**config.mk**
```make
export PLATFORM = ihp-sg13g2
export DESIGN_NAME = cam_rx_word_aligner
export DESIGN_NICKNAME = d
export VERILOG_FILES = /design/src/rtl/cam_rx_word_aligner_pkg.sv /design/src/rtl/cam_rx_word_aligner_lane_mux.sv /design/src/rtl/cam_rx_word_aligner.sv
export SDC_FILE = /design/constraint.sdc
export NUM_CORES = 1
export LEC_CHECK = 0
export BUFFER_PORTS_ARGS = -buffer_cell sg13g2_buf_4
export CELL_PAD_IN_SITES_DETAIL_PLACEMENT = 1
export CELL_PAD_IN_SITES_GLOBAL_PLACEMENT = 2
export CORE_MARGIN = 20
export CORE_UTILIZATION = 41
export CTS_BUF_LIST = sg13g2_buf_8
export DETAILED_ROUTE_END_ITERATION = 16
export GPL_ROUTABILITY_DRIVEN = 1
export PLACE_DENSITY_LB_ADDON = 0.3
export SLEW_MARGIN = 20
export SYNTH_ARGS = -nofsm -noshare
export SYNTH_HDL_FRONTEND = slang
export SYNTH_HIERARCHICAL = 1
export SYNTH_SLANG_ARGS = --single-unit
```
**constraint.sdc**
```tcl
create_clock -name c -period 4 [get_ports c]
set_input_delay 0.4 -clock c [delete_from_list [all_inputs] [get_ports c]]
set_output_delay 0.4 -clock c [all_outputs]
set_load 0.02 [all_outputs]
```
**src/rtl/cam_rx_word_aligner_pkg.sv**
```systemverilog
// Shared types and defaults for the camera deserializer word aligner.
// Holds the FSM encoding, default training words and counter widths.
package cam_rx_word_aligner_pkg;

  typedef enum logic [2:0] {
    ST_IDLE   = 3'd0,
    ST_SETTLE = 3'd1,
    ST_CHECK  = 3'd2,
    ST_SLIP   = 3'd3,
    ST_NEXT   = 3'd4,
    ST_DONE   = 3'd5
  } state_e;

  localparam int LANE_W = 3;
  localparam int CNT_W  = 8;

  localparam logic [7:0] TRAIN_D_DEF = 8'h3A;
  localparam logic [7:0] TRAIN_S_DEF = 8'hE9;

  function automatic logic [CNT_W-1:0] sat_inc(input logic [CNT_W-1:0] v);
    return (v == '1) ? v : v + 1'b1;
  endfunction

endpackage

```
**src/rtl/cam_rx_word_aligner_lane_mux.sv**
```systemverilog
// Registered lane selector: presents the chosen lane's word and the
// training word it should carry, one cycle after the lane index.
module cam_rx_word_aligner_lane_mux
  import cam_rx_word_aligner_pkg::*;
#(
  parameter int         NCH     = 5,
  parameter int         W       = 8,
  parameter logic [W-1:0] TRAIN_D = TRAIN_D_DEF,
  parameter logic [W-1:0] TRAIN_S = TRAIN_S_DEF
) (
  input  logic              c,
  input  logic              r,
  input  logic [LANE_W-1:0] lane_i,
  input  logic [NCH*W-1:0]  rxd_i,
  output logic [W-1:0]      word_o,
  output logic [W-1:0]      train_o
);

  logic [W-1:0] lane_word [NCH];
  logic [W-1:0] word_d, word_q;
  logic [W-1:0] train_d, train_q;

  genvar gi;
  generate
    for (gi = 0; gi < NCH; gi++) begin : g_lane
      assign lane_word[gi] = rxd_i[gi*W +: W];
    end
  endgenerate

  always_comb begin
    word_d = '0;
    for (int k = 0; k < NCH; k++) begin
      if (lane_i == LANE_W'(k)) word_d = lane_word[k];
    end
    train_d = (lane_i == LANE_W'(NCH-1)) ? TRAIN_S : TRAIN_D;
  end

  always_ff @(posedge c) begin
    if (r) begin
      word_q  <= '0;
      train_q <= '0;
    end else begin
      word_q  <= word_d;
      train_q <= train_d;
    end
  end

  assign word_o  = word_q;
  assign train_o = train_q;

endmodule

```
**src/rtl/cam_rx_word_aligner.sv**
```systemverilog
// Per-camera word-alignment controller: walks each deserializer lane,
// bitslipping it until its training word repeats MATCH_CNT times.
module cam_rx_word_aligner
  import cam_rx_word_aligner_pkg::*;
#(
  parameter int           NCH       = 5,
  parameter int           W         = 8,
  parameter logic [W-1:0] TRAIN_D   = TRAIN_D_DEF,
  parameter logic [W-1:0] TRAIN_S   = TRAIN_S_DEF,
  parameter int           SETTLE    = 4,
  parameter int           MATCH_CNT = 16,
  parameter int           MAX_SLIP  = 16
) (
  input  logic             c,
  input  logic             r,
  input  logic             rx_locked,
  input  logic             retrain,
  input  logic [NCH*W-1:0] rxd,
  output logic [NCH-1:0]   rxd_align,
  output logic             busy,
  output logic             done,
  output logic             aligned,
  output logic [NCH-1:0]   fail_mask,
  output logic [2:0]       cur_lane,
  output logic [7:0]       slip_total
);

  state_e              state_q, state_d;
  logic [LANE_W-1:0]   lane_q, lane_d;
  logic [CNT_W-1:0]    settle_q, settle_d;
  logic [CNT_W-1:0]    match_q, match_d;
  logic [CNT_W-1:0]    slip_q, slip_d;
  logic [7:0]          total_q, total_d;
  logic [NCH-1:0]      fail_q, fail_d;
  logic [NCH-1:0]      align_q, align_d;
  logic                done_q, done_d;
  logic                aligned_q, aligned_d;
  logic [W-1:0]        sel_word, sel_train;

  cam_rx_word_aligner_lane_mux #(
    .NCH(NCH), .W(W), .TRAIN_D(TRAIN_D), .TRAIN_S(TRAIN_S)
  ) u_lane_mux (
    .c       (c),
    .r       (r),
    .lane_i  (lane_q),
    .rxd_i   (rxd),
    .word_o  (sel_word),
    .train_o (sel_train)
  );

  always_comb begin
    state_d   = state_q;
    lane_d    = lane_q;
    settle_d  = settle_q;
    match_d   = match_q;
    slip_d    = slip_q;
    total_d   = total_q;
    fail_d    = fail_q;
    align_d   = '0;
    done_d    = done_q;
    aligned_d = aligned_q;

    // Lock loss beats retrain; fail_mask and slip_total are kept for readout.
    if (!rx_locked) begin
      state_d   = ST_IDLE;
      done_d    = 1'b0;
      aligned_d = 1'b0;
    end else if (state_q == ST_IDLE || retrain) begin
      state_d   = ST_SETTLE;
      lane_d    = '0;
      settle_d  = '0;
      match_d   = '0;
      slip_d    = '0;
      total_d   = '0;
      fail_d    = '0;
      done_d    = 1'b0;
      aligned_d = 1'b0;
    end else begin
      case (state_q)
        ST_SETTLE: begin
          if (settle_q == CNT_W'(SETTLE-1)) state_d = ST_CHECK;
          else                              settle_d = settle_q + 1'b1;
        end
        ST_CHECK: begin
          if (sel_word == sel_train) begin
            match_d = match_q + 1'b1;
            if (match_q == CNT_W'(MATCH_CNT-1)) state_d = ST_NEXT;
          end else begin
            state_d = ST_SLIP;
          end
        end
        ST_SLIP: begin
          if (slip_q >= CNT_W'(MAX_SLIP)) begin
            fail_d[lane_q] = 1'b1;
            state_d        = ST_NEXT;
          end else begin
            align_d[lane_q] = 1'b1;
            slip_d          = slip_q + 1'b1;
            total_d         = sat_inc(total_q);
            settle_d        = '0;
            match_d         = '0;
            state_d         = ST_SETTLE;
          end
        end
        ST_NEXT: begin
          if (lane_q == LANE_W'(NCH-1)) begin
            state_d   = ST_DONE;
            done_d    = 1'b1;
            aligned_d = ~|fail_q;
          end else begin
            lane_d   = lane_q + 1'b1;
            slip_d   = '0;
            settle_d = '0;
            match_d  = '0;
            state_d  = ST_SETTLE;
          end
        end
        ST_DONE: ;
        default: state_d = ST_IDLE;
      endcase
    end
  end

  always_ff @(posedge c) begin
    if (r) begin
      state_q   <= ST_IDLE;
      lane_q    <= '0;
      settle_q  <= '0;
      match_q   <= '0;
      slip_q    <= '0;
      total_q   <= '0;
      fail_q    <= '0;
      align_q   <= '0;
      done_q    <= 1'b0;
      aligned_q <= 1'b0;
    end else begin
      state_q   <= state_d;
      lane_q    <= lane_d;
      settle_q  <= settle_d;
      match_q   <= match_d;
      slip_q    <= slip_d;
      total_q   <= total_d;
      fail_q    <= fail_d;
      align_q   <= align_d;
      done_q    <= done_d;
      aligned_q <= aligned_d;
    end
  end

  assign rxd_align  = align_q;
  assign busy       = (state_q != ST_IDLE) && (state_q != ST_DONE);
  assign done       = done_q;
  assign aligned    = aligned_q;
  assign fail_mask  = fail_q;
  assign cur_lane   = lane_q;
  assign slip_total = total_q;

endmodule

```
Yosys cells after proc, flatten, opt, wreduce, memory -nomap -nowiden

Index checks and enable logic that the tools add are counted.
W data, S select, Z words.

$add $sub $neg: 5
$lt $le $gt $ge: 3
Equal/unequal tests: 26
Mux-type cells: 36
Bitwise operators: 4
Reductions and logical operators: 26

Operator list:

| cell                  | number |
|---|---|
| $mux W8               | 18 |
| $pmux W8 S3           | 2 |
| $add A8 B1 Y8 const B | 4 |
| $mux W3               | 8 |
| $ne A3 B3 Y1 const B  | 7 |
| $pmux W8 S2           | 1 |
| $mux W5               | 3 |
| $pmux W3 S5           | 1 |
| $eq A3 B2 Y1 const B  | 4 |
| $reduce_and A3 Y1     | 4 |
| $ne A2 B2 Y1 const B  | 5 |
| $reduce_and A5 Y1     | 2 |
| $reduce_or A5 Y1      | 2 |
| $eq A3 B3 Y1 const B  | 3 |
| $eq A8 B2 Y1 const B  | 1 |
| $eq A8 B4 Y1 const B  | 1 |
| $eq A8 B8 Y1          | 1 |
| $eq A8 B8 Y1 const B  | 1 |
| $ge A8 B5 Y1 const B  | 1 |
| $reduce_and A4 Y1     | 2 |
| $reduce_bool A4 Y1    | 2 |
| $eq A3 B1 Y1 const B  | 2 |
| $logic_not A3 Y1      | 2 |
| $reduce_bool A2 Y1    | 3 |
| 15 further kinds      | 20 |

Register bits: 66
Output and inout bits: 24
Word-level logic and storage cells: 113

Longest topological paths before layout

Gate-level depths: netlist (run 1).

Word-level depth: 8
Depth in mapped cells: 9
Mapped depth without buffers: 6

Modules after synthesis

Netlist (run 1), hierarchy kept.

Modules (own cells, without submodules):

| module                       | times used | cells each | area an instance (µm²) | sequential area each (µm²) |
|---|---|---|---|---|
| cam_rx_word_aligner          | 1          | 318        | 5034.9                 | 2449.4 |
| cam_rx_word_aligner_lane_mux | 1          | 78         | 1335.4                 | 538.9 |

Least setup slack after synthesis (run 1)

Ideal clock, no wire load.

Path type: reg-to-reg
Start: reg lane_q[0] (netlist: cur_lane[0])
End: reg match_q[5]
Library setup time: 122 ps
Data arrival time: 1349 ps
Data required time: 3878 ps
Path slack: 2529 ps
Stages on the path, launching flop included: 8
Path buffers: 1
Clock period less this slack: 1471 ps
Path through: dfrbpq_1 -> nor2_1 -> nand4_1 -> a21o_1 -> nand2_1 -> buf_2 -> nor4_1 -> mux2_1

Cells in the longest elaborated chain, start to end: 3

RTL lines:

| element                     | line                       | RTL |
|---|---|---|
| from (decl)                 | cam_rx_word_aligner.sv:29  | `logic [LANE_W-1:0] lane_q, lane_d;` |
| from (signal assigned)      | cam_rx_word_aligner.sv:138 | `lane_q <= lane_d;` |
| $eq A3 B3 Y1                | cam_rx_word_aligner.sv:106 | `if (lane_q == LANE_W'(NCH-1)) begin` |
| $ne A3 B3 Y1 (no line)      | -                          |  |
| $reduce_and A5 Y1 (no line) | -                          |  |
| to (signal assigned)        | cam_rx_word_aligner.sv:140 | `match_q <= match_d;` |
| to (decl)                   | cam_rx_word_aligner.sv:31  | `logic [CNT_W-1:0] match_q, match_d;` |

No other way between the ends.
A chain may end at the register's enable or synchronous reset.

Final worst setup path (run 1)

Start: reg state_q[2]
End: reg total_q[6] (netlist: slip_total[6])

Cells in the longest elaborated chain, start to end: 4

RTL lines:

| element                                                      | line                       | RTL |
|---|---|---|
| from (decl)                                                  | cam_rx_word_aligner.sv:28  | `state_e state_q, state_d;` |
| from (signal assigned)                                       | cam_rx_word_aligner.sv:137 | `state_q <= state_d;` |
| $logic_not A3 Y1                                             | cam_rx_word_aligner.sv:68  | `end else if (state_q == ST_IDLE \|\| retrain) begin` |
| $logic_or A1 B1 Y1                                           | cam_rx_word_aligner.sv:68  |  |
| $ne A2 B2 Y1 (no line) or $reduce_bool A2 Y1 (tied branches) | -                          |  |
| $reduce_and A4 Y1 (no line)                                  | -                          |  |
| to (signal assigned)                                         | cam_rx_word_aligner.sv:142 | `total_q <= total_d;` |
| to (decl)                                                    | cam_rx_word_aligner.sv:33  | `logic [7:0] total_q, total_d;` |

Parallel ways exist; a longest one is shown, timed or not.

==> results.cfg, run 1 <==
[clocking]
clkTransAtPathRegs_ns = 0.03
cts.root.buffer_cell = sg13g2_buf_8
htree_levels = 4
cts.sink_count = 61
worstSkewPairLatency_ns = 0.22
cts_tree = done
clk_path_buf_depth = 2
cts_post_setup_buffers_inserted = 0
cts.repair.resized = 0
holdBufCountCts = 0
numCtsBuffers = 17

[layout]
areaGrowthSynthToFinish_pct = 27.4
finish.utilization_pct = 54.0
final_layout_size_suffix_gt1_share_pct = 17.1
antenna-diode-count = 0
layout.nets = 587
number_of_fillers_in_the_final_layout = 1045
finish.cell_count_without_fillers = 544

[timing]
highest_achievable_clock_rate_mhz = 597
maxSlewViolCount = 0
post-route-period-util_pct = 41.9
grt_setup_unrepaired = false
setup_viol_count_final = 0
setup_total_neg_slack_ns = 0
post-route-worst-setup-slack_ns = 2.32
worst_margin_pin_slew_ns = 0.442
drv_fanout = 1
timing.final.crit_period_ns = 1.68
timing.hold.ws_ns = 0.302
slew-limit-headroom_pct = 82.4
finalClockSkew_ns = 0.00385
fin_hold_viols = 0

[pwr]
internal-power_uw = 1180
switching_power_uw = 225
clock_power_share_pct = 34.9
power-per-cell-area_nw_per_um2 = 174
pwr-share-comb_pct = 5.6
worst_ir_drop_vdd_mv = 9.92
cellLeakagePower_uw = 0.425
power_frac_seq_pct = 59.5
power.switching_fraction_pct = 16.0

[critical_path]
top_fanout_value_on_the_critical_path = 8
critPathTopFamily = simple AND/OR/NAND/NOR gates
reg2reg_setup_slack_ns = 2.32
worst-endpoint-required_ns = 4.10
max_stage_delay_cell_worst_path = sg13g2_a221oi_1
crit_cells = 6
r2r-start = state_q[2]$_SDFFE_PP0P_
path_buf_inv = 0
worst-endpoint-arrival_ns = 1.77
timing.critical_path.to = slip_total[6]$_SDFFE_PP0P_
timing_worst_setup_path_type = register to register
cp-end-kind = register
crit-reg2reg-capture = slip_total[6]$_SDFFE_PP0P_
crit_path_start = state_q[2]$_SDFFE_PP0P_
crit_path_cell_trace = nand3b_1, nand2b_1, a221oi_1, nand4_1, xor2_1, nor2_1
critical_path.max_stage_delay_ns = 0.43
path_depth_of_the_worst_reg2reg_path = 6
startpoint_type = register

[yosys]
postSynthAreaPerCell_sq_um = 16.1
synth_seq_area_share_pct = 46.9
yosys.area.top_type = sg13g2_dfrbpq_1
post_synth_inst_count = 396
synth.distinct_cells = 36
synth_area_sq_um = 6370
synthDominantCellAreaShare_pct = 46.9
synth.ff_latch_count = 61
yosys_warnings = 4
ys_top_cells_by_area = sg13g2_dfrbpq_1 (47%), sg13g2_mux2_1 (5.4%), sg13g2_a21oi_1 (5.1%), sg13g2_nor2_1 (5.0%), sg13g2_nand3_1 (5.0%)
postSynth.topFlopCell = sg13g2_dfrbpq_1

[drt]
drt-metal2-wl_um = 7900
routed_wl_um = 14100
drt_pass1_iterations = 4
wl_metal4_um = 200
drc_violation_count_after_routing = 0
metal3_wirelength_um = 5940
top_layer = Metal5
avgRoutedWirePerCell_um = 25.8
final_antenna_net_count = 0
detailroute.via_count = 3158
drt-vias-per-instance = 5.81
drtIter0Drc = 162

[floorplanning]
placeableCoreArea_sq_um = 15000
boundaryPins = 68
floorplan.die.height_um = 165
dieArea_sq_um = 27100
die_w_um = 165
placement_rows = 32
tapcell.inserted = 0
starting_utilization_of_the_core_area_pct = 42.4

[grt]
groute.usage.overall_pct = 7.33
antenna_found_initial = 0
vias_in_the_first_global_route = 3371
maximum_number_of_pins_on_one_net_before_global_route_repair = 17
wire_length_of_the_first_global_routing_pass_um = 22200
overflow = 0

[run]
drv_cap = 0

[placed_design]
gp_congestion = 0.534
placedCellCount = 524
dp.final_hpwl_um = 11300
post-place-ws_ns = 2.30
numPortBuffers = 67

[run_status]
failed_checks = fanout limit
run_status = complete, but fails checks

[worst_hold_path]
hold_class = register to register
[power by group through the flow]
stage / sequential (uW) / clock, uW / combinational, uW
after floorplan: 845 / 0 / 42.1
after global placement: 845 / 0 / 76.9
after detailed placement: 845 / 0 / 78.8
after CTS: 838 / 505 / 79.2
after global routing: 838 / 530 / 88.1
final: 838 / 491 / 79.5
[layout by cell type, fill, tap and decap left out, drive strengths merged]
master and instances:
nand3b 3, nand4 12, mux2 23, nor2b 11, tiehi 61, xnor2 12, nor4 11, nand2 25
inv 20, nand3 35, a21oi 36, o21ai 14, or2 3, xor2 5, nor2 45, a221oi 2
tielo 1, or3 3, dfrbpq 61, a22oi 2, buf 104, or4 3, nor3 19, nand2b 9
and3 2, a21o 4, and4 4, and2 14
[registers in the layout (all words and copies together) (netlist names)]
signal,cells
slip_total,8
u_lane_mux/train_o,3
settle_q,8
aligned,1
match_q,8
state_q,3
cur_lane,3
rxd_align,5
done,1
u_lane_mux/word_o,8
fail_mask,5
slip_q,8
[final cells by class]
type	count	area [sq um]	area share [%]
multi-input cells	297	3050	37.6
flip-flops and latches	61	2990	36.8
repair buffers	87	1120	13.8
tie cells	62	450	5.54
clock buffers	17	401	4.94
inverters	17	92.5	1.14
clock inverters	3	16.3	0.201
[per-stage QoR]
stage	instance area (sq um)	total power [uW]
after CTS	8120	1420
after global placement	7700	922
after global routing	8120	1460
after detailed placement	7700	924
after floorplan	6800	887
final	8120	1410
[worst min path at each step]
stage,from,end,slack (ns),cells past startpoint
final,slip_q[7]$_SDFFE_PP0P_,slip_q[7]$_SDFFE_PP0P_,0.30,1
after global routing,slip_q[7]$_SDFFE_PP0P_,slip_q[7]$_SDFFE_PP0P_,0.30,1
after CTS,slip_q[7]$_SDFFE_PP0P_,slip_q[7]$_SDFFE_PP0P_,0.30,1
after detailed placement,slip_q[7]$_SDFFE_PP0P_,slip_q[7]$_SDFFE_PP0P_,0.29,1
after global placement,slip_q[6]$_SDFFE_PP0P_,slip_q[6]$_SDFFE_PP0P_,0.29,1
after floorplan,slip_q[6]$_SDFFE_PP0P_,slip_q[6]$_SDFFE_PP0P_,0.27,1
[synth_stat cells, types with 10 or more instances]
| master | number |
|---|---|
| sg13g2_dfrbpq_1 | 61 |
| sg13g2_nor2b_1 | 11 |
| sg13g2_nand4_1 | 12 |
| sg13g2_nor2_1 | 44 |
| sg13g2_nor4_1 | 10 |
| sg13g2_and2_1 | 14 |
| sg13g2_nand3_1 | 35 |
| sg13g2_inv_1 | 17 |
| sg13g2_a21oi_1 | 36 |
| sg13g2_nand2_1 | 25 |
| sg13g2_nor3_1 | 16 |
| sg13g2_o21ai_1 | 14 |
| sg13g2_mux2_1 | 19 |
| sg13g2_xnor2_1 | 12 |
[kinds of logic (layout without fill, tap and decap cells)]
family                    after synthesis  in the layout  share of synthesized area [%]
DFF                                    61             61                           46.9
buffers and inverters                  35            124                           4.87
AOI/OAI and AO/OA                      58             58                           8.71
and+or+nand+nor                       199            199                           28.6
xor gates and xnor gates               17             17                           3.87
muxes                                  23             23                           6.66
other                                   3             62                          0.342
[metal layers]
| layer | track usage [%] | up-vias |
|---|---|---|
| Metal1 | - | 1663 |
| Metal2 | 18.9 | 1442 |
| Metal3 | 11.2 | 51 |
| Metal4 | 0.0680 | 2 |
| Metal5 | 0 | - |
(Power assumes the default switching activity.)
==> run 2, diff against run 1 <==
--- a/config.mk
+++ b/config.mk
@@ -5,11 +5,12 @@
 export SDC_FILE = /design/constraint.sdc
 export NUM_CORES = 1
 export LEC_CHECK = 0
+export ABC_AREA = 1
 export BUFFER_PORTS_ARGS = -buffer_cell sg13g2_buf_4
 export CELL_PAD_IN_SITES_DETAIL_PLACEMENT = 1
 export CELL_PAD_IN_SITES_GLOBAL_PLACEMENT = 2
 export CORE_MARGIN = 20
-export CORE_UTILIZATION = 41
+export CORE_UTILIZATION = 36
 export CTS_BUF_LIST = sg13g2_buf_8
 export DETAILED_ROUTE_END_ITERATION = 16
 export GPL_ROUTABILITY_DRIVEN = 1
==> constraint.sdc (replaced) <==
create_clock -name c -period 1.7 [get_ports c]
set_input_delay 0.17 -clock c [delete_from_list [all_inputs] [get_ports c]]
set_output_delay 0.17 -clock c [all_outputs]
set_load 0.02 [all_outputs]
==> run 2 against run 1 <==
Net effect: critical path depth grew 7; final cell count grew 11%; the run still ends with fanout limit unresolved; worst setup slack lost 2.1 ns; first-iteration DRC count shrank 48%; final area grew 0.72%; worst hold slack lost 0.071 ns; global-route usage shrank 1.1 points; clock skew grew 0.0024 ns; count of clock-buffer cells in the layout is the same.
==> results.cfg, run 2 <==
[layout]
most_frequent_cells_in_the_layout = sg13g2_buf_4 (67), sg13g2_nand2_1 (64), sg13g2_nor2_1 (63)
layout_commonest_cell = sg13g2_buf_4
antenna-diode-count = 0
layout.nets = 649
final_layout_size_suffix_gt1_share_pct = 19.1
areaGrowthSynthToFinish_pct = 26.9
number_of_fillers_in_the_final_layout = 1262
finish.utilization_pct = 47.7
sequential_cell_area_sq_um = 2990
multi_input_gate_area_in_the_final_layout_sq_um = 2990

[timing]
post-route-period-util_pct = 85.6
slew-limit-headroom_pct = 87.0
timing.final.crit_period_ns = 1.45
setup_viol_count_final = 0
highest_achievable_clock_rate_mhz = 687
finalClockSkew_ns = 0.00629
fin_hold_viols = 0
setup_total_neg_slack_ns = 0
drv_fanout = 1
grt_setup_unrepaired = false
maxSlewViolCount = 0
worst_margin_pin_slew_ns = 0.326

[grt]
vias_in_the_first_global_route = 3511
wire_length_of_the_first_global_routing_pass_um = 21500
maximum_number_of_pins_on_one_net_before_global_route_repair = 17
overflow = 0
groute.usage.overall_pct = 6.18
antenna_found_initial = 0

[run]
drv_cap = 0

[yosys]
synth_area_sq_um = 6440
postSynthAreaPerCell_sq_um = 13.9
synthMostInstantiatedCell = sg13g2_nand2_1
synth.distinct_cells = 30
ys_top_cells_by_area = sg13g2_dfrbpq_1 (46%), sg13g2_nand2_1 (7.2%), sg13g2_nand3_1 (7.2%), sg13g2_nor2_1 (7.1%), sg13g2_nor2b_1 (5.4%)
post_synth_inst_count = 462
synthDominantCellAreaShare_pct = 46.4
synth_commonest_cells = sg13g2_nand2_1 (64), sg13g2_nor2_1 (63), sg13g2_dfrbpq_1 (61), sg13g2_nand3_1 (51), sg13g2_inv_1 (40)
postSynth.topFlopCell = sg13g2_dfrbpq_1
synth_seq_area_share_pct = 46.4
synth.ff_latch_count = 61
yosys_warnings = 4
yosys.area.top_type = sg13g2_dfrbpq_1

[pwr]
cellLeakagePower_uw = 0.540
power-per-cell-area_nw_per_um2 = 415
total_power_uw = 3390
clock_power_share_pct = 33.6
switching_power_uw = 565
worst_ir_drop_vdd_mv = 6.61
power_frac_seq_pct = 58.6
pwr-share-comb_pct = 7.8
internal-power_uw = 2830
power.switching_fraction_pct = 16.7

[drt]
drtIter0Drc = 84
drc_violation_count_after_routing = 0
detailroute.via_count = 3139
avgRoutedWirePerCell_um = 21.5
drt-vias-per-instance = 5.18
drt_pass1_iterations = 4
final_antenna_net_count = 0
routed_wl_um = 13000

[critical_path]
worst-endpoint-arrival_ns = 1.55
top_fanout_value_on_the_critical_path = 8
timing_worst_setup_path_type = register to register
cp-end-kind = register
worst-endpoint-required_ns = 1.80
startpoint_type = register

[run_status]
failed_checks = fanout limit
run_status = complete, but fails checks

[clocking]
htree_levels = 4
clk_path_buf_depth = 2
cts.sink_count = 61
cts_post_setup_buffers_inserted = 0
worstSkewPairLatency_ns = 0.22
cts_tree = done
numCtsBuffers = 17
cts.repair.resized = 0
holdBufCountCts = 0
clkTransAtPathRegs_ns = 0.03
cts.root.buffer_cell = sg13g2_buf_8

[placed_design]
dp.final_hpwl_um = 10700
gp_congestion = 0.549
numPortBuffers = 67

[floorplanning]
placeableCoreArea_sq_um = 17100
starting_utilization_of_the_core_area_pct = 37.5
placement_rows = 34
tapcell.inserted = 0
floorplan.die.height_um = 174
boundaryPins = 68
die_w_um = 174
dieArea_sq_um = 30200

[worst_hold_path]
hold_class = primary input to register
-- run 2: path summary, 6_finish.rpt --
kind	end	depth (start not counted)	start	slack (ns)
setup / recovery	match_q[5]$_SDFFE_PP0P_	13	cur_lane[0]$_SDFFE_PP0P_	0.25
setup reg to reg	match_q[5]$_SDFFE_PP0P_	13	cur_lane[0]$_SDFFE_PP0P_	0.25
hold / removal	settle_q[4]$_SDFFE_PP0P_	4	r	0.23
hold reg to reg	slip_q[3]$_SDFFE_PP0P_	2	slip_q[3]$_SDFFE_PP0P_	0.28
-- run 2: kinds of logic (layout without fill, tap and decap cells) --
family,after synthesis,after routing,synth area share (%)
flops,61,61,46.4
other cells,3,62,0.338
xor+xnor,13,13,2.93
compound gates,48,48,6.76
simple gates,277,277,36.7
buf+inv,60,145,6.88
-- run 2: per-stage QoR --
step	hold WS [ns]	instance area [sq um]	worst slack [ns]	cells
2_1_floorplan	0.258	6870	0.495	521
3_3_place_gp	0.271	7760	0.325	586
3_5_place_dp	0.278	7760	0.241	586
4_1_cts	0.232	8170	0.222	606
5_1_grt	0.248	8170	0.0629	606
6_report	0.231	8170	0.245	606
-- run 2: layer usage --
| metal | GRT usage [%] | routed length [um] |
|---|---|---|
| Metal5 | 0 | 0 |
| Metal4 | 0 | 84 |
| Metal3 | 10.0 | 5880 |
| Metal2 | 15.3 | 7070 |
-- run 2: layout make-up --
class,instances,share of cell area [%]
sequential,61,36.6
multi-input combinational,338,36.5
timing repair buffer,82,13.2
tie,62,5.50
clock buffer,17,4.91
inverter,43,3.06
clock inverter,3,0.200
-- run 2: critical path: stages, from the launching register on --
cell	delay (ns)
sg13g2_dfrbpq_1	0.25
sg13g2_inv_1	0.10
sg13g2_nand2_2	0.06
sg13g2_nor2_2	0.06
sg13g2_nand2_2	0.06
sg13g2_nand2_1	0.08
sg13g2_nand2_1	0.06
sg13g2_nand2_2	0.09
sg13g2_nor2_2	0.10
sg13g2_nand2_2	0.10
sg13g2_buf_1	0.16
sg13g2_nor2_1	0.09
sg13g2_nor2_1	0.05
sg13g2_nor2_1	0.05
-- run 2: power by group through the flow --
| stage | Sequential [uW] | Clock [uW] | Combinational [uW] |
|---|---|---|---|
| floorplan | 2010 | 0 | 164 |
| global placement | 2010 | 0 | 260 |
| detailed placement | 2010 | 0 | 264 |
| CTS | 1990 | 1170 | 266 |
| global route | 1990 | 1230 | 296 |
| finish | 1990 | 1140 | 265 |
==> run 3, diff against run 2 <==
--- a/config.mk
+++ b/config.mk
@@ -14,7 +14,7 @@
 export CTS_BUF_LIST = sg13g2_buf_8
 export DETAILED_ROUTE_END_ITERATION = 16
 export GPL_ROUTABILITY_DRIVEN = 1
-export PLACE_DENSITY_LB_ADDON = 0.3
+export PLACE_DENSITY_LB_ADDON = 0.1
 export SLEW_MARGIN = 20
 export SYNTH_ARGS = -nofsm -noshare
 export SYNTH_HDL_FRONTEND = slang
==> run 3 against run 2 <==
Net effect: the run still ends with fanout limit unresolved; total power up 0.28%; flip-flop and latch count unchanged; sequential power about the same; die area unchanged; critical path type unchanged; largest cell class unchanged.
==> results.cfg, run 3 (synthesis results as in run 2) <==
[run_status]
run_status = complete, but fails checks
failed_checks = fanout limit

[clocking]
holdBufCountCts = 0
cts.repair.resized = 0
clk_path_buf_depth = 2
cts_tree = done
cts.sink_count = 61
clkTransAtPathRegs_ns = 0.03
cts_post_setup_buffers_inserted = 0
worstSkewPairLatency_ns = 0.23
cts.root.buffer_cell = sg13g2_buf_8
htree_levels = 4
numCtsBuffers = 17

[placed_design]
gp_congestion = 0.536
dp.final_hpwl_um = 11300
numPortBuffers = 67

[critical_path]
top_fanout_value_on_the_critical_path = 8
path_depth_of_the_worst_reg2reg_path = 12
worst-endpoint-required_ns = 1.80
cp-end-kind = register
startpoint_type = register
timing_worst_setup_path_type = register to register
worst-endpoint-arrival_ns = 1.58
reg2reg_setup_slack_ns = 0.22
timing.critical_path.to = match_q[1]$_SDFFE_PP0P_
r2r-start = state_q[0]$_SDFFE_PP0P_
crit-reg2reg-capture = match_q[1]$_SDFFE_PP0P_
crit_path_start = state_q[0]$_SDFFE_PP0P_

[pwr]
worst_ir_drop_vdd_mv = 6.19
power-per-cell-area_nw_per_um2 = 416
cellLeakagePower_uw = 0.541

[worst_hold_path]
hold_class = primary input to register

[timing]
timing.final.crit_period_ns = 1.48
post-route-period-util_pct = 87.0
timing.hold.ws_ns = 0.124
setup_viol_count_final = 0
drv_fanout = 1
maxSlewViolCount = 0
highest_achievable_clock_rate_mhz = 676
worst_margin_pin_slew_ns = 0.297
slew-limit-headroom_pct = 88.2
setup_total_neg_slack_ns = 0
fin_hold_viols = 0
finalClockSkew_ns = 0.00922
grt_setup_unrepaired = false

[grt]
groute.usage.overall_pct = 6.44
maximum_number_of_pins_on_one_net_before_global_route_repair = 17
antenna_found_initial = 0
vias_in_the_first_global_route = 3446
wire_length_of_the_first_global_routing_pass_um = 22300
overflow = 0

[drt]
avgRoutedWirePerCell_um = 22.4
metal3_wirelength_um = 5900
detailroute.via_count = 3120
drc_violation_count_after_routing = 0
final_antenna_net_count = 0
wl_metal4_um = 110
drt-metal2-wl_um = 7620
drt-vias-per-instance = 5.13
routed_wl_um = 13600
drt_pass1_iterations = 4
drtIter0Drc = 99

[floorplanning]
die_w_um = 174
dieArea_sq_um = 30200
starting_utilization_of_the_core_area_pct = 37.5
placeableCoreArea_sq_um = 17100
tapcell.inserted = 0
floorplan.die.height_um = 174
placement_rows = 34
boundaryPins = 68

[layout]
most_frequent_cells_in_the_layout = sg13g2_buf_4 (67), sg13g2_nand2_1 (64), sg13g2_nor2_1 (63)
finish.utilization_pct = 47.7
layout_commonest_cell = sg13g2_buf_4
antenna-diode-count = 0
areaGrowthSynthToFinish_pct = 27.2
final_layout_size_suffix_gt1_share_pct = 19.1
layout.nets = 651

[run]
drv_cap = 0
-- run 3: cell count changes in the layout (fill, tap and decap cells not counted), sizes merged --
cell	previous run	this run
buf	99	101
-- run 3: worst min-delay path by stage --
stage                                       from                     end  slack [ns]  cells past startpoint
after floorplan           slip_q[6]$_SDFFE_PP0P_  slip_q[6]$_SDFFE_PP0P_        0.26                      2
after global routing                           r  slip_q[6]$_SDFFE_PP0P_        0.12                      2
final                                          r  slip_q[5]$_SDFFE_PP0P_        0.12                      2
after global placement    slip_q[6]$_SDFFE_PP0P_  slip_q[6]$_SDFFE_PP0P_        0.27                      2
after detailed placement  slip_q[6]$_SDFFE_PP0P_  slip_q[6]$_SDFFE_PP0P_        0.27                      2
after CTS                                      r  slip_q[5]$_SDFFE_PP0P_        0.12                      2
-- run 3: per-stage QoR --
step	instance area (sq um)	worst slack (ns)	cells	power, uW
floorplan	6870	0.495	521	2170
global placement	7770	0.273	588	2270
detailed placement	7770	0.207	588	2280
CTS	8190	0.184	608	3440
global route	8190	0.0692	608	3530
finish	8190	0.221	608	3400
-- run 3: final cells by class --
| type | instances | area, sq um |
|---|---|---|
| Clock buffer | 17 | 401 |
| Clock inverter | 3 | 16.3 |
| Sequential cell | 61 | 2990 |
| Timing Repair Buffer | 84 | 1100 |
| Inverter | 43 | 250 |
| Multi-Input combinational cell | 338 | 2990 |
| Fill cell | 1262 | 8960 |
| Tie cell | 62 | 450 |
-- run 3: per-layer routing --
metal | share of wire, % | global-route usage (%) | vias up
Metal1 | - | - | 1741
Metal2 | 56 | 16.7 | 1355
Metal3 | 43 | 9.87 | 24
Metal4 | 0.81 | 0 | 0
Metal5 | 0 | 0 | -
-- run 3: power by group --
group | switching [uW] | internal [uW]
sequential | 10.3 | 1980
clock | 419 | 730
combinational | 145 | 121
-- run 3: critical path, cell delays in order (launching register included) --
cell	delay, ns
sg13g2_dfrbpq_1	0.22
sg13g2_nor2_2	0.10
sg13g2_nand2_2	0.06
sg13g2_nand2_2	0.09
sg13g2_inv_1	0.13
sg13g2_nand2_1	0.07
sg13g2_nand2_2	0.09
sg13g2_nor2_2	0.12
sg13g2_nand2_2	0.12
sg13g2_buf_1	0.17
sg13g2_nor2_1	0.09
sg13g2_nor2_1	0.05
sg13g2_nor2_1	0.05
